[src/rtl/lib_voq_pkg.sv]
// lib_voq_pkg: shared helpers for the virtual output queue.
//   onehot_chk - true when exactly one bit of the (zero-extended) vector is set
//   cnt_width  - width of an occupancy counter able to hold 0..depth
//   ERR_*      - bit positions of the sticky error vector (LIB_VOQ_ERR_EN builds)
package lib_voq_pkg;

    localparam int unsigned ERR_W         = 3;
    localparam int unsigned ERR_PUSH_FULL = 2;
    localparam int unsigned ERR_POP_EMPTY = 1;
    localparam int unsigned ERR_ONEHOT    = 0;

    function automatic logic onehot_chk(input logic [63:0] v);
        return (v != '0) && ((v & (v - 64'd1)) == '0);
    endfunction

    function automatic int unsigned cnt_width(input int unsigned depth);
        return $clog2(depth + 1);
    endfunction

endpackage

[src/rtl/lib_voq_chan.sv]
// lib_voq_chan: one circular FIFO of DEPTH entries (any DEPTH >= 2).
//   clk, reset, ce   - clock, synchronous active-high reset, clock enable
//   push, wdata      - push request (already onehot-qualified) and data
//   pop              - pop request (already onehot-qualified)
//   ready            - can accept a push this cycle
//   not_empty, head  - head valid and first-word-fall-through head entry
//   near_full, count - free slots <= NEAR_FULL, registered occupancy
module lib_voq_chan
    import lib_voq_pkg::*;
#(
    parameter int unsigned DEPTH     = 4,
    parameter int unsigned WIDTH     = 32,
    parameter int unsigned NEAR_FULL = 1,
    // Derived; leave at default.
    parameter int unsigned CW        = cnt_width(DEPTH)
) (
    input  logic             clk,
    input  logic             reset,
    input  logic             ce,
    input  logic             push,
    input  logic [WIDTH-1:0] wdata,
    input  logic             pop,
    output logic             ready,
    output logic             not_empty,
    output logic             near_full,
    output logic [CW-1:0]    count,
    output logic [WIDTH-1:0] head
);

    localparam int unsigned PW      = $clog2(DEPTH);
    localparam logic [CW-1:0] DEPTH_C = CW'(DEPTH);

    logic [WIDTH-1:0] mem [DEPTH];
    logic [PW-1:0]    rd_q, rd_d, wr_q, wr_d;
    logic [CW-1:0]    cnt_q, cnt_d;
    logic             do_push, do_pop;
    logic [CW-1:0]    free;

    // Explicit wrap so non-power-of-two depths work.
    function automatic logic [PW-1:0] ptr_inc(input logic [PW-1:0] p);
        return (p == PW'(DEPTH - 1)) ? '0 : p + PW'(1);
    endfunction

    // A pop on an empty FIFO is ignored, so an empty FIFO never bypasses.
    assign do_pop    = pop && (cnt_q != '0);
    assign ready     = (cnt_q != DEPTH_C) || do_pop;
    assign do_push   = push && ready;
    assign not_empty = (cnt_q != '0);
    assign free      = DEPTH_C - cnt_q;
    assign near_full = (32'(free) <= NEAR_FULL);
    assign count     = cnt_q;
    assign head      = mem[rd_q];

    always_comb begin
        rd_d  = rd_q;
        wr_d  = wr_q;
        cnt_d = cnt_q + CW'(do_push) - CW'(do_pop);
        if (do_pop) begin
            rd_d = ptr_inc(rd_q);
        end
        if (do_push) begin
            wr_d = ptr_inc(wr_q);
        end
    end

    always_ff @(posedge clk) begin
        if (reset) begin
            rd_q  <= '0;
            wr_q  <= '0;
            cnt_q <= '0;
        end else if (ce) begin
            rd_q  <= rd_d;
            wr_q  <= wr_d;
            cnt_q <= cnt_d;
        end
    end

    // Storage carries no reset; contents are meaningless until written.
    always_ff @(posedge clk) begin
        if (!reset && ce && do_push) begin
            mem[wr_q] <= wdata;
        end
    end

endmodule

[src/rtl/lib_voq_param.sv]
// lib_voq_param: M-channel virtual output queue for router input ports.
//   clk, reset, ce  - clock, synchronous active-high reset, clock enable
//   i_data          - upstream word, written to the VC flagged in i_data_val
//   i_data_val      - onehot upstream valid, [0:M-1] so VC 0 is the MSB
//   o_en            - per-VC ready to upstream (combinational on i_en)
//   o_data          - head of the VC selected by i_en; 0 unless i_en is onehot
//   o_data_val      - per-VC not-empty
//   i_en            - onehot dequeue/select from the switch
//   o_near_full     - per-VC free slots <= NEAR_FULL
//   o_count         - packed occupancies, VC 0 in the most significant field
//   o_err           - sticky {push-full, pop-empty, non-onehot}; only when
//                     LIB_VOQ_ERR_EN is defined
module lib_voq_param
    import lib_voq_pkg::*;
#(
    parameter int unsigned M         = 5,
    parameter int unsigned DEPTH     = 4,
    parameter int unsigned WIDTH     = 32,
    parameter int unsigned NEAR_FULL = 1
) (
    input  logic                           clk,
    input  logic                           reset,
    input  logic                           ce,
    input  logic [WIDTH-1:0]               i_data,
    input  logic [0:M-1]                   i_data_val,
    output logic [0:M-1]                   o_en,
    output logic [WIDTH-1:0]               o_data,
    output logic [0:M-1]                   o_data_val,
    input  logic [0:M-1]                   i_en,
    output logic [0:M-1]                   o_near_full,
    output logic [M*cnt_width(DEPTH)-1:0]  o_count
`ifdef LIB_VOQ_ERR_EN
    ,
    output logic [ERR_W-1:0]               o_err
`endif
);

    localparam int unsigned CW = cnt_width(DEPTH);

    logic             val_ok, en_ok;
    logic [0:M-1]     push, pop;
    logic [WIDTH-1:0] head [M];
    logic [CW-1:0]    cnt  [M];

    assign val_ok = onehot_chk(64'(i_data_val));
    assign en_ok  = onehot_chk(64'(i_en));
    // Non-onehot selects are dropped entirely. o_en is built from the qualified
    // pop, so a full VC never advertises room on a pop that will not happen.
    assign push   = val_ok ? i_data_val : '0;
    assign pop    = en_ok ? i_en : '0;

    for (genvar g = 0; g < M; g++) begin : g_chan
        lib_voq_chan #(
            .DEPTH     (DEPTH),
            .WIDTH     (WIDTH),
            .NEAR_FULL (NEAR_FULL)
        ) u_chan (
            .clk       (clk),
            .reset     (reset),
            .ce        (ce),
            .push      (push[g]),
            .wdata     (i_data),
            .pop       (pop[g]),
            .ready     (o_en[g]),
            .not_empty (o_data_val[g]),
            .near_full (o_near_full[g]),
            .count     (cnt[g]),
            .head      (head[g])
        );
        assign o_count[(M-g)*CW-1 -: CW] = cnt[g];
    end

    // pop is onehot or zero, so an OR-mux selects at most one head.
    always_comb begin
        o_data = '0;
        for (int i = 0; i < M; i++) begin
            if (pop[i]) begin
                o_data = o_data | head[i];
            end
        end
    end

`ifdef LIB_VOQ_ERR_EN
    logic [ERR_W-1:0] err_q, err_d;

    always_comb begin
        err_d = err_q;
        if (((i_data_val != '0) && !val_ok) || ((i_en != '0) && !en_ok)) begin
            err_d[ERR_ONEHOT] = 1'b1;
        end
        if ((push & ~o_en) != '0) begin
            err_d[ERR_PUSH_FULL] = 1'b1;
        end
        if ((pop & ~o_data_val) != '0) begin
            err_d[ERR_POP_EMPTY] = 1'b1;
        end
    end

    always_ff @(posedge clk) begin
        if (reset) begin
            err_q <= '0;
        end else if (ce) begin
            err_q <= err_d;
        end
    end

    assign o_err = err_q;

    always @(posedge clk) begin
        if (!reset && ce) begin
            assert ((i_data_val == '0) || val_ok)
                else $warning("lib_voq_param: i_data_val not onehot");
            assert ((i_en == '0) || en_ok)
                else $warning("lib_voq_param: i_en not onehot");
        end
    end
`endif

endmodule
[config.mk]
export PLATFORM = asap7
export DESIGN_NAME = lib_voq_param
export DESIGN_NICKNAME = d
export VERILOG_FILES = /design/src/rtl/lib_voq_pkg.sv /design/src/rtl/lib_voq_chan.sv /design/src/rtl/lib_voq_param.sv
export SDC_FILE = /design/constraint.sdc
export NUM_CORES = 1
export LEC_CHECK = 0
export BUFFER_PORTS_ARGS = -buffer_cell BUFx4_ASAP7_75t_R
export CAP_MARGIN = 10
export CELL_PAD_IN_SITES_DETAIL_PLACEMENT = 0
export CELL_PAD_IN_SITES_GLOBAL_PLACEMENT = 1
export CORE_MARGIN = 2.5
export CORE_UTILIZATION = 35
export CORNER = WC
export CTS_CLUSTER_DIAMETER = 20
export DETAILED_ROUTE_END_ITERATION = 10
export GPL_TIMING_DRIVEN = 0
export PLACE_DENSITY_LB_ADDON = 0.3
export SKIP_CTS_REPAIR_TIMING = 1
export SYNTH_ARGS = -nofsm -noshare
export SYNTH_HDL_FRONTEND = slang
export SYNTH_HIERARCHICAL = 1
export SYNTH_MINIMUM_KEEP_SIZE = 0
export SYNTH_SLANG_ARGS = --single-unit
[constraint.sdc]
# times in ps, capacitances in fF
create_clock -name clk -period 835 [get_ports clk]
set_clock_uncertainty 5 [all_clocks]
set_input_delay 83.5 -clock clk [delete_from_list [all_inputs] [get_ports clk]]
set_output_delay 83.5 -clock clk [all_outputs]
set_load 2 [all_outputs]
# After elaboration in Yosys (flattened, before gate mapping)
# Memory sizes are Yosys's and may differ from the RTL's. A register that Yosys moved wholly into a read port is not among the register bits.
# Cells that the tools add are included.
# totals
ff_bits,35
latch_bits,0
ram_bits,640
mem_bits_ro,0
output_inout_bits,62
word_cells,153
memories,5
# classes
add_sub_neg,27
mul,0
div,0
n_lt_le_gt_ge,5
n_eq_ne,15
shift,0
n_mux,37
bitwise,6
n_reduce_logical,43
# mem_list
memory,words,width,rd,rd_ports_with_merged_regs,write_ports,line_no,text
g_chan[0].u_chan.mem,4,32,1,1,1,lib_voq_chan.sv:33,logic [WIDTH-1:0] mem [DEPTH];
g_chan[1].u_chan.mem,4,32,1,1,1,lib_voq_chan.sv:33,
g_chan[2].u_chan.mem,4,32,1,1,1,lib_voq_chan.sv:33,
g_chan[3].u_chan.mem,4,32,1,1,1,lib_voq_chan.sv:33,
g_chan[4].u_chan.mem,4,32,1,1,1,lib_voq_chan.sv:33,
# op_table
cell,n
two-way mux 32 bit,5
AND 5 x 64 -> 64 bit,2
zero test 64 bit,2
OR 32 bit,4
two-way mux 2 bit,20
adder 2 x 1 -> 2 bit (second input constant),10
equality test 2 bit (second input constant),10
AND reduction 2 bit,10
logical AND 1 bit,18
adder 3 x 1 -> 3 bit,5
less-or-equal comparator 3 x 1 -> 1 bit (second input constant),5
inequality test 3 bit (second input constant),5
nonzero test 3 bit,5
subtractor 3 x 1 -> 3 bit,5
subtractor 3 bit (first input constant),5
subtractor 5 x 1 -> 6 bit (second input constant),2
two-way mux 1 bit,10
two-way mux 5 bit,2
nonzero test 5 bit,2
logical OR 1 bit,5
zero test 1 bit,1

# Longest topological paths before layout
# Gate-level depths: netlist (run 1).
# logic_depth
ltp_word,14
depth_mapped,12

# Hierarchy
# Netlist (run 1), hierarchy kept.
# modules_own_cells
module,n_inst,cells_per_inst,area_per_inst_um2,seq_area_each_um2
lib_voq_chan (g_chan[0].u_chan ...),3,809,98.182,39.949
lib_voq_chan (g_chan[1].u_chan),1,809,98.196,39.949
lib_voq_chan (g_chan[4].u_chan),1,809,98.021,39.949
lib_voq_param,1,179,17.831,0.000

# Worst setup path after synthesis (run 1)
# Ideal clock, no wire load.
# synth_path
path_type,input-to-reg
startpoint,input i_en[4] (netlist name)
endpoint,register g_chan[1].u_chan.cnt_q[1]
setup_time_ps,27.6
arrival_ps,494.0
required_time_ps,802.4
setup_slack_ps,308.4
stages,12
path_cell_list,INVx2 > AND3x2 > BUFx6f > BUFx6f > AND2x2 > BUFx3 > OR2x2 > AND3x1 > FAx1 > NAND2x1 > OA211x2 > BUFx2
# synth_via
elab_chain_len,10
elab_cells_between_ends,11
# synth_lines
item,line_no,text
from (decl),lib_voq_param.sv:29,"input logic [0:M-1] i_en,"
subtractor 5 x 1 -> 6 bit,lib_voq_pkg.sv:13,return (v != '0) && ((v & (v - 64'd1)) == '0);
AND 5 x 64 -> 64 bit,lib_voq_pkg.sv:13,
zero test 64 bit,lib_voq_pkg.sv:13,
logical AND 1 bit *,lib_voq_pkg.sv:13,
two-way mux 5 bit *,lib_voq_param.sv:50,assign pop = en_ok ? i_en : '0;
"named net pop, one bit",lib_voq_param.sv:41,"logic [0:M-1] push, pop;"
logical AND 1 bit *,lib_voq_chan.sv:45,assign do_pop = pop && (cnt_q != '0);
logical OR 1 bit,lib_voq_chan.sv:46,assign ready = (cnt_q != DEPTH_C) || do_pop;
logical AND 1 bit,lib_voq_chan.sv:47,assign do_push = push && ready;
adder 3 x 1 -> 3 bit,lib_voq_chan.sv:57,cnt_d = cnt_q + CW'(do_push) - CW'(do_pop);
subtractor 3 x 1 -> 3 bit *,lib_voq_chan.sv:57,
to (signal assigned),lib_voq_chan.sv:74,cnt_q <= cnt_d;
to (decl),lib_voq_chan.sv:35,"logic [CW-1:0] cnt_q, cnt_d;"
# The timed path passes the listed nets; every way through them passes the cells marked *.
# A chain may end at the register's enable or synchronous reset.

==> summary by stage, run 1 <==
Power
Across the VDD grid, the largest voltage drop is approximately 0.0022 V. The power density of the placed cells is approximately 2900 mW/mm^2. In this run the static leakage power is about 8200 nW. The post-layout total power is approximately 1.6 mW.

Finish
The layout net count is ~4400. Of the cells placed in the final design, the portion with a size suffix greater than 1 is ~29%. The total of fill cells in the finished design is 7255. The final cell count without fillers is ~4800.

Relative to the synthesized area, the layout overhead comes to 7.46%. The antenna diode count is 0.

Logic synthesis
The count of warnings emitted by yosys is 37. The register area share after synthesis is approximately two fifths. Summing the areas of all compound-gate instances in the mapped netlist gives between 20% and 30% of the synthesized area. By area the synthesized netlist is led by DFFHQNx1 (39%), AO21x1 (10%), AND4x1 (6.5%), INVx1 (6.0%), AO21x2 (4.6%).

The synthesized netlist devotes 0.473% of its cell area to XOR and XNOR gates. The count of unique library cells instantiated by Yosys is 33. In the synthesized netlist the dominant register cell turns out to be DFFHQNx1. Synthesis produced a netlist whose cell count is 4224. Of the post-synthesis cell area, the dominant cell type holds approximately 39%. The simple logic cell fraction of the synthesized area is 22.2%. The average instance area after synthesis is 0.120 um^2. The largest total area in the synthesized netlist belongs to DFFHQNx1. The most frequent cell after synthesis is INVx1. The largest family of logic cells by synthesized area is compound AO/OA/AOI/OAI gates. Counting every net in the synthesized netlist gives about 4300. After synthesis, the most frequently instantiated cells are INVx1 (693), DFFHQNx1 (685), AO21x1 (580).

The post-synthesis sequential element count is about 690. The fraction of synthesis flops using an asynchronous set or reset pin is 0%. The synthesized netlist occupies a cell area of roughly 510 um^2. After Yosys synthesis, full adders, half adders and majority gates account for less than 1% of the synthesized area.

Timing
At the pin with the least slew margin, the transition time is approximately 160 ps. Headroom to the max-slew limit came out at slightly below 50%. The fmax is about 1300 MHz. The hold violation total from the final report was 0. Setup repair after global routing left no endpoint under its margin. The final count of negative-setup-slack endpoints is 0. Hold timing on the final database bottoms out at a slack of ~23 ps.

The final-layout setup total negative slack is 0 ps. The number of slew-limit violations in the final report was 0. The final cycle utilization of the critical path is between 90% and 100%.

The shortest clock period the worst path allows after layout is roughly 770 ps.

Worst hold path
The worst hold path terminates at g_chan[4].u_chan/wr_q[0]. The path class of the tightest hold or removal check is primary input to flop. The cell depth of the worst min-delay path is 2.

In this run the most critical hold path is launched from reset.

Clocking
The buffer levels on the longest clock path is 3. For the worst-skew pair, the clock arrives at the later sink with an insertion delay of between 100 and 150 ps. The clock input transition at the sequential cells of the worst setup and hold paths is around 23 ps. The root buffer cell chosen for the clock tree is BUFx8. The H-tree was split into 2 levels.

In this run, CTS created clock tree buffers numbering slightly above 40. The clock tree from TritonCTS is built. CTS saw a little under 700 sinks.

Floorplanning
For this design the top-level I/O count stands at 107. The placement row count is 140. The floorplan step set the die width to ~43 um. The effective utilization at floorplan is a little over a third.

The die covers approximately 0.0019 mm^2. The standard cell core area is around 0.0014 mm^2. The die extent in y is approximately 43 um.

Global route
The first global-routing pass estimated 21900 um of wire. Entering global routing, the biggest net connects 26 pins. The total routing usage reported by global routing is approximately 10%.

The aggregate global routing overflow is 0. The via count of the first global-routing pass is 33300.

Place
In this run, placement finished with an instance count of 4680. At the end of routability-driven placement, the weighted congestion stood at 0.617. The half-perimeter wire length after detailed placement is approximately 11000 um. The number of buffers added on ports is 105.

Run status
The flow ran to the end, and the final reports show no timing, DRC or antenna violations.

Routing
The sum of routed wire length over all layers is 15800 um. The DRC marker count from the first detailed-route iteration is roughly 900. The total number of vias is 39100. Using the TritonRoute via totals, the vias-per-cell ratio works out to between 8 and 9. The antenna violation net count after detailed routing is 0. The DRC violation count after routing is 0. The first-pass detailed-route iteration total is 7. Dividing the detail-routed wire length by the instance count gives roughly 3.3 um.

Critical path
The startpoint type of the worst setup path is a flop. The depth of the worst register-to-register path is 5. Traced cell by cell, the critical path runs through INVx1 -> BUFx2 -> OA211x2 -> AO21x1 -> AO32x1 -> OR3x1 -> BUFx4. The startpoint identified for the worst register-to-register timing path is g_chan[2].u_chan/count[1]. The peak fanout along the critical path is 10. The sort of element at the end of the critical path is an output port. The endpoint of the worst register-to-register path is g_chan[2].u_chan/mem[2][27]. The critical path is of the flop to output port type. The required time of the critical path is 747 ps. Among all stages on the critical path, the largest delay is contributed by DFFHQNx1. The setup check on the worst reg-to-reg path leaves a slack of about 360 ps. The largest single stage delay on the critical path is 122 ps.

The arrival time at the worst endpoint is 684 ps.

Job
The number of max-cap violations is 0.
-- worst max path at each step --
stage / depth (start not counted) / start / end / slack [ps]
2_1_floorplan: 12 / i_en[4] / g_chan[1].u_chan/count[1] / 308
3_3_place_gp: 12 / i_en[0] / g_chan[1].u_chan/mem[3][26] / 208
3_5_place_dp: 12 / i_en[0] / g_chan[1].u_chan/mem[3][18] / 209
4_1_cts: 7 / flop / o_data[26] / 61
5_1_grt: 8 / flop / o_data[8] / 48
6_report: 7 / flop / o_data[28] / 63
-- power breakdown --
group | leakage (nW) | total, mW | switching [mW] | internal (mW)
Combinational | 6140 | 0.168 | 0.0881 | 0.0736
Sequential | 1750 | 0.821 | 0.00858 | 0.810
Clock | 357 | 0.604 | 0.284 | 0.320
Total | 8250 | 1.59 | 0.381 | 1.20
-- sequential cells by signal, indices dropped and copies added, names as in the netlist, named ones only --
name                 flops
g_chan.u_chan/mem      640
g_chan.u_chan/count     15
g_chan.u_chan/rd_q      10
g_chan.u_chan/wr_q      10
-- cell type report --
cell class                      instances  area, um^2  share of cell area, %
Timing Repair Buffer                  106        10.8                   1.97
Clock buffer                           62        16.1                   2.95
Sequential cell                       685         200                   36.5
Buffer                                387        38.8                   7.10
Inverter                              695        30.4                   5.57
Tap cell                              351        10.2                   1.87
Multi-Input combinational cell       2457         240                   43.8
Clock inverter                          8       0.773                  0.141
-- worst max-delay path, delay by kind of cell (launching register included) --
kind | cells | cell delay, ps
AOI/OAI and AO/OA | 3 | 175
buffers and inverters | 3 | 177
DFF | 1 | 122
and+or+nand+nor | 1 | 60
-- layout by cell type, fill, tap and decap left out, types with 6 or more instances in the layout --
master	instances
OR4x1	160
BUFx2	271
AO21x1	580
OA211x2	180
NAND2x1	200
BUFx6f	42
BUFx4f	9
BUFx16f	38
AO32x1	64
AOI21x1	10
OR2x2	15
AND2x2	55
BUFx3	42
AND4x1	325
NOR3x1	6
XNOR2x2	10
AND3x1	186
BUFx12f	36
AO21x2	230
NOR2x1	170
BUFx4	105
OR3x1	47
DFFHQNx1	685
NAND2x2	10
INVx1	693
OA21x2	179
-- metal layers --
metal / global-route usage (%) / routed length [um] / vias to the layer above
M1: - / - / 14700
M2: 23.6 / 6580 / 22000
M3: 19.4 / 7460 / 2246
M4: 2.79 / 1550 / 189
M5: 1.20 / 252 / 6
M6: 0 / 1 / 0
M7: 0 / 0 / -
-- cell families after synthesis --
| kind of cell | after synthesis |
|---|---|
| AOI/OAI and AO/OA | 1248 |
| buffers and inverters | 1082 |
| and+or+nand+nor | 1189 |
| DFF | 685 |
| adders and majority gates | 5 |
| xor gates and xnor gates | 15 |
-- through the flow --
stage	setup slack [ps]	utilization, %	instance area [um^2]
2_1_floorplan	308	-	509
3_3_place_gp	208	36.8	530
3_5_place_dp	209	36.8	530
4_1_cts	60.8	38.0	546
5_1_grt	48.1	38.0	547
6_report	62.5	38.0	547
No activity file was read; power rests on OpenSTA's default activity.
==> run 2: changes to the inputs <==
--- a/config.mk
+++ b/config.mk
@@ -5,7 +5,7 @@
 export SDC_FILE = /design/constraint.sdc
 export NUM_CORES = 1
 export LEC_CHECK = 0
-export BUFFER_PORTS_ARGS = -buffer_cell BUFx4_ASAP7_75t_R
+export BUFFER_PORTS_ARGS = -buffer_cell BUFx2_ASAP7_75t_R
 export CAP_MARGIN = 10
 export CELL_PAD_IN_SITES_DETAIL_PLACEMENT = 0
 export CELL_PAD_IN_SITES_GLOBAL_PLACEMENT = 1
==> run 2 against run 1 <==
- sequential share of layout area up 0.087 points
- via count grew 0.58%
- first-iteration DRC count rose by 5.4%
- worst hold slack improved by 17 ps
- largest power group unchanged
- highest routed layer unchanged
==> summary by stage, run 2 (same netlist as run 1, synthesis figures left out) <==
Floorplanning
The die extent in y is 43.1 um (unchanged). The die width was 43.1 um (unchanged). The number of top-level pins is 107 (unchanged). The effective utilization at floorplan is 35.3% (unchanged). The placement row count is 140 (unchanged). The standard cell core area is 0.00144 mm^2 (unchanged).

The die footprint is 0.00186 mm^2 (unchanged).

Routing
The DRC violation count after routing is 0 (unchanged). The sum of routed wire length over all layers is 15900 um (+0.27%). The detailed-route wire length per cell is 3.34 um (+0.15%).

Routed signal wires occupy layers up through M6. The antenna violation net count after detailed routing is 0 (unchanged). The DRC marker count from the first detailed-route iteration is 923 (+5.4%).

The detail-routed via count per cell came to 8.27 (+0.45%). The M4 wire length is 1510 um (-2.1%). The total number of vias is 39300 (+0.58%). The wire length on M2 is 6610 um (+0.46%). The first-pass detailed-route iteration total is 4 (-3). The M3 routed wirelength is 7460 um (about the same).

Critical path
The required time of the critical path came to 747 ps (about the same). The most used cell along the critical path is BUFx2. The worst-case register-to-register setup slack was 364 ps (about the same). The peak fanout along the critical path is 10 (unchanged). The arrival time at the worst endpoint is 674 ps (-10 ps). The endpoint of the worst register-to-register path is g_chan[1].u_chan/mem[2][23].

The depth of the worst register-to-register path is 5 (unchanged). The critical-path cell with the highest stage delay is DFFHQNx1. The sort of element at the end of the critical path is an output port. The biggest cell delay along the critical path was 83 ps (-39 ps). The startpoint type of the worst setup path is a flop.

The source of the worst register-to-register timing path is g_chan[1].u_chan/count[1]. The path type of the worst setup path is flop to output port. Walking the worst path, the cells encountered are BUFx2 -> BUFx2 -> NAND2x1 -> OA211x2 -> AO21x1 -> AO32x1 -> OR3x1 -> BUFx2.

Timing
The shortest clock period the worst path allows after layout is 762 ps (-10.2 ps). The slew at the pin closest to its max-slew limit came to 288 ps (+124 ps). The final-layout setup total negative slack is 0 ps (unchanged). The final cycle utilization of the critical path came to 91.3% (-1.2 points). Setup repair after global routing left no endpoint under its margin. The fmax is 1310 MHz (+1.3%).

The hold violation total from the final report is 0 (unchanged). The worst-case headroom to the max-slew limit came to 9.96% (-39 points). The number of slew-limit violations in the final report came to 0 (unchanged). The final-layout worst hold slack is 39.6 ps (+17.1 ps). The final count of negative-setup-slack endpoints is 0 (unchanged).

Clocking
The buffer levels on the longest clock path is 3 (unchanged). The latest clock arrival within the worst-skew pair is 146 ps (about the same). The clock input transition at the sequential cells of the worst setup and hold paths is 24 ps (about the same). The CTS sink count is 685 (unchanged). The depth of the CTS H-tree is 2 (unchanged). TritonCTS built the clock tree.

The number of buffers added by the clock tree synthesis step is 42 (+2.4%). The clock root buffer master is BUFx8.

Worst hold path
In this run the worst hold path is classified as primary input to flop. The path with the worst hold slack has its endpoint at g_chan[0].u_chan/mem[1][29]. The startpoint identified for the worst hold timing path is i_data[29]. The cell depth of the worst min-delay path came to 2 (unchanged).

Run status
The flow ran to the end, and the final reports show no timing, DRC or antenna violations.

Finish
The area occupied by registers came to 200 um^2 (unchanged). The antenna diode count is 0 (unchanged). The number of flip-flops under the largest register name is 640 (unchanged).

The fraction of layout cells with a size suffix above 1 is 28.7% (+0.097 points). The post-layout utilization of the core is 37.9% (-0.090 points). The multi-input combinational cell area is 240 um^2 (unchanged). The leading cell type in the layout, fill and taps excluded is INVx1. Compared with the post-synthesis result, the final layout area differs by 7.20%.

The most flop-heavy register is g_chan.u_chan/mem. The total of fill cells in the finished design was 7270 (+0.21%). The layout net count is 4424 (+0.023%).

Leaving out fill and tap cells, the most frequent cells in the layout are INVx1 (693), DFFHQNx1 (685), AO21x1 (580), BUFx2 (376), AND4x1 (325). The post-layout instance area is 545 um^2 (-0.24%).

Power
The largest voltage drop on the vdd net is 0.00217 V (-1.7%). The leakage component of the power was 8150 nW (-1.2%). The power density of the placed cells came to 2980 mW/mm^2 (+2.3%).

Global route
The total routing usage reported by global routing was 9.75% (+0.044 points). The aggregate global routing overflow came to 0 (unchanged). The global-route wire length before repair is 22000 um (+0.19%). The via count of the first global-routing pass came to 33100 (-0.70%). The maximum number of pins on one net before global-route repair is 26 (unchanged).

Job
The number of max-cap violations was 0 (unchanged).

Place
The half-perimeter wire length after detailed placement is 11100 um (about the same). The routability congestion estimate is 0.620 (+0.53%). The post-place instance area was 526 um^2 (-0.58%). The number of buffers added on ports is 105 (unchanged).
## run 2: cell count changes in the layout (fill, tap and decap cells not counted)
cell	previous run	this run
BUFx2	271	376
BUFx4	105	0
INVx3	4	10
BUFx16f	38	40
BUFx24	2	4
INVx6	2	0
BUFx4f	9	8
CKINVDCx14	0	1
INVx5	1	0
INVx8	1	0
## run 2: worst max path at each step
stage | start | cells past startpoint | slack [ps] | end
global route | flop | 8 | 53 | o_data[30]
global placement | i_data_val[3] | 9 | 215 | g_chan[3].u_chan/mem[3][26]
CTS | flop | 7 | 68 | o_data[26]
detailed placement | i_data_val[3] | 9 | 214 | g_chan[3].u_chan/mem[3][26]
floorplan | i_en[4] | 12 | 308 | g_chan[1].u_chan/count[1]
finish | flop | 8 | 73 | o_data[30]
## run 2: where the power goes
| group | internal [mW] | leakage, nW | switching [mW] |
|---|---|---|---|
| Combinational | 0.0697 | 6010 | 0.0891 |
| Clock | 0.350 | 392 | 0.290 |
| Sequential | 0.810 | 1750 | 0.00862 |
## run 2: critical path, delay by kind of cell (launching register included)
| family | cells | cell delay (ps) |
|---|---|---|
| AO/OA/AOI/OAI | 3 | 172 |
| AND/OR/NAND/NOR | 2 | 84 |
| flip-flops | 1 | 83 |
| buffers and inverters | 3 | 181 |
## run 2: routing by layer
metal	vias to the layer above	global-route usage (%)
M6	0	0
M7	-	0
M5	2	1.35
M2	22100	24.1
M3	2273	19.3
M1	14700	-
M4	214	2.50
## run 2: per-stage QoR
step,setup WS [ps],instances,total power [mW]
after floorplan,308,4224,0.959
after global placement,215,4680,1.01
after detailed placement,214,4680,1.01
after CTS,68.4,4756,1.63
after global routing,53.0,4757,1.66
final,72.7,4757,1.63
## run 2: area by class of cell
cell class | instances | share of cell area [%]
multi-input combinational | 2457 | 43.9
sequential | 685 | 36.6
buffer | 387 | 7.12
inverter | 695 | 5.58
clock buffer | 65 | 3.22
tap | 351 | 1.88
timing repair buffer | 106 | 1.42
clock inverter | 11 | 0.209
==> run 3: changes to the inputs <==
--- a/config.mk
+++ b/config.mk
@@ -6,7 +6,7 @@
 export NUM_CORES = 1
 export LEC_CHECK = 0
 export BUFFER_PORTS_ARGS = -buffer_cell BUFx2_ASAP7_75t_R
-export CAP_MARGIN = 10
+export CAP_MARGIN = 0
 export CELL_PAD_IN_SITES_DETAIL_PLACEMENT = 0
 export CELL_PAD_IN_SITES_GLOBAL_PLACEMENT = 1
 export CORE_MARGIN = 2.5
==> constraint.sdc (replaced) <==
# times in ps, capacitances in fF
create_clock -name clk -period 945 [get_ports clk]
set_clock_uncertainty 5 [all_clocks]
set_input_delay 94.5 -clock clk [delete_from_list [all_inputs] [get_ports clk]]
set_output_delay 94.5 -clock clk [all_outputs]
set_load 2 [all_outputs]
==> run 3 against run 2 <==
- combinational power decreased by 12%
- cell count about the same
- worst setup slack improved by 100 ps
- non-clock buffer count increased by 1
- sequential cell count unchanged
- worst hold slack improved by 11 ps
- core utilization about the same
- via count decreased by 0.13%
- sequential share of layout area about the same
- critical path depth unchanged
- global-route usage unchanged
- highest routed layer unchanged
==> summary by stage, run 3 (same netlist as run 1, synthesis figures left out) <==
Timing
The final count of negative-setup-slack endpoints is 0 (unchanged). The final-layout setup total negative slack is 0 ps (unchanged). Derived from the worst setup path, the maximum achievable clock frequency is roughly 1300 MHz. The worst-case headroom to the max-slew limit was 9.76% (-0.19 points). The number of slew-limit violations in the final report was 0 (unchanged). The slew at the pin closest to its max-slew limit was 289 ps (+0.622 ps). The shortest clock period the worst path allows after layout is 768 ps. Dividing the final minimum period by the clock period gives around four fifths. The hold violation total from the final report is 0 (unchanged). Setup repair after global routing left no endpoint under its margin. The final-layout worst hold slack is 50.7 ps (+11.1 ps).

Routing
The sum of routed wire length over all layers is 15900 um (+0.15%). The first-pass detailed-route iteration total is 4 (unchanged). The detail-routed via count per cell is 8.26 (-0.16%). The detailed-route wire length per cell is 3.34 um (+0.13%). The DRC marker count from the first detailed-route iteration is 875 (-5.2%). The antenna violation net count after detailed routing is 0 (unchanged).

The total number of vias is 39300 (-0.13%). The DRC violation count after routing came to 0 (unchanged).

Floorplanning
The placement row count is 140 (unchanged). The die width is 43.1 um (unchanged). The effective utilization at floorplan is 35.3% (unchanged). The die footprint is 0.00186 mm^2 (unchanged). The standard cell core area is 0.00144 mm^2 (unchanged). The number of top-level pins is 107 (unchanged).

The die extent in y came to 43.1 um (unchanged).

Place
The post-place instance area was 526 um^2 (unchanged). The number of buffers added on ports came to 105 (unchanged). The half-perimeter wire length after detailed placement came to 11100 um (unchanged).

The routability congestion estimate is 0.620 (unchanged).

Critical path
Among cell families on the critical path, the largest total delay comes from buffers and inverters. The worst setup path is captured at an output port. The total number of cells along the worst setup path is 8 (unchanged). By instance count, the cell type seen most on the critical path is BUFx2. The arrival time at the worst endpoint is 668 ps (-5 ps). The setup path with the least slack is of type flop to output port.

The depth of the worst register-to-register path is 5 (unchanged). The required time of the critical path is 846 ps (+99 ps). The number of buffers and inverters on the critical path was 3 (unchanged). On the critical path, the stage with the largest delay is an instance of DFFHQNx1. The biggest cell delay along the critical path is 83 ps (about the same). The startpoint type of the worst setup path is a flop.

The signal on the critical path passes through BUFx2 -> BUFx2 -> NAND2x1 -> OA211x2 -> AO21x1 -> AO32x1 -> OR3x1 -> BUFx2. The peak fanout along the critical path came to 10 (unchanged).

Worst hold path
The kind of path behind the tightest hold check is primary input to flop. The cell depth of the worst min-delay path was 2 (unchanged).

Power
The cell-internal power is 1.09 mW (-12%). The post-layout total power was 1.44 mW (-12%). The switching share of total power came to 23.8% (about the same). The share of power burned in the clock network came to 39.4% (about the same). The combinational share of power is 10.2% (about the same).

The power density of the placed cells is 2640 mW/mm^2 (-12%). The sequential group share of total power is 50.5% (about the same). The net switching component of the power is 0.342 mW (-12%). The largest voltage drop on the vdd net is 0.00192 V (-12%). The leakage component of the power is 8150 nW (about the same).

Finish
The antenna diode count is 0 (unchanged). The library cells used most frequently in the layout, excluding fill and tap cells, are INVx1 (693), DFFHQNx1 (685), AO21x1 (580), BUFx2 (377), AND4x1 (325). Leaving out fill and tap cells, the most frequent cell in the layout is INVx1. The fraction of layout cells with a size suffix above 1 is 28.7% (about the same). The post-layout instance area is 545 um^2 (about the same). The signed area change from the synthesized netlist to the final layout is 7.22% (about the same). The most flop-heavy register is g_chan.u_chan/mem. The layout net count came to 4425 (+0.023%).

The number of flip-flops under the largest register name is 640 (unchanged).

Clocking
The number of buffers added by the clock tree synthesis step is 42 (unchanged). The clock tree from TritonCTS is built. The buffer levels on the longest clock path is 3 (unchanged). The latest clock arrival within the worst-skew pair is 146 ps (about the same). The depth of the CTS H-tree was 2 (unchanged). The clock input transition at the sequential cells of the worst setup and hold paths is 24 ps (about the same). The CTS sink count came to 685 (unchanged). The clock root buffer master is BUFx8.

Global route
The aggregate global routing overflow is 0 (unchanged). The via count of the first global-routing pass is 33100 (unchanged). The maximum number of pins on one net before global-route repair came to 26 (unchanged). The total routing usage reported by global routing is 9.75% (unchanged). The global-route wire length before repair was 22000 um (unchanged).

Run status
The run finished with clean final reports.

Job
The number of max-cap violations is 0 (unchanged).
[run 3: through the flow]
stage                     util, %  cells  setup slack, ps
after global placement       36.6   4680              314
after floorplan                 -   4224              407
after CTS                    37.9   4756              167
after detailed placement     36.6   4680              313
final                        37.9   4758              177
after global routing         37.9   4758              152
[run 3: area by class of cell]
type | instances | area [um^2]
clock buffer | 65 | 17.5
sequential | 685 | 200
buffer | 387 | 38.8
timing repair buffer | 107 | 7.80
tap | 351 | 10.2
clock inverter | 11 | 1.14
fill | 7272 | 894
inverter | 695 | 30.4
multi-input combinational | 2457 | 240
[run 3: power groups by stage]
stage | Combinational (mW) | Clock, mW | Sequential [mW]
finish | 0.146 | 0.566 | 0.725
global placement | 0.145 | 0 | 0.749
detailed placement | 0.146 | 0 | 0.749
global route | 0.153 | 0.590 | 0.726
CTS | 0.146 | 0.570 | 0.726
floorplan | 0.100 | 0 | 0.748
[run 3: final timing paths]
path	startpoint	end	slack (ps)
worst min-delay path	i_data[29]	g_chan[0].u_chan/mem[1][29]	51
worst max register to register	g_chan[1].u_chan/count[1]	g_chan[1].u_chan/mem[2][23]	475
worst min register to register	g_chan[1].u_chan/mem[0][1]	g_chan[1].u_chan/mem[0][1]	92
worst max-delay path	flop	o_data[30]	177
[run 3: layer usage]
layer,vias to the layer above,routed length [um],global-route usage (%)
M7,-,0,0
M5,4,298,1.35
M3,2237,7480,19.3
M6,0,2,0
M4,215,1520,2.50
M1,14700,-,-
M2,22100,6600,24.1
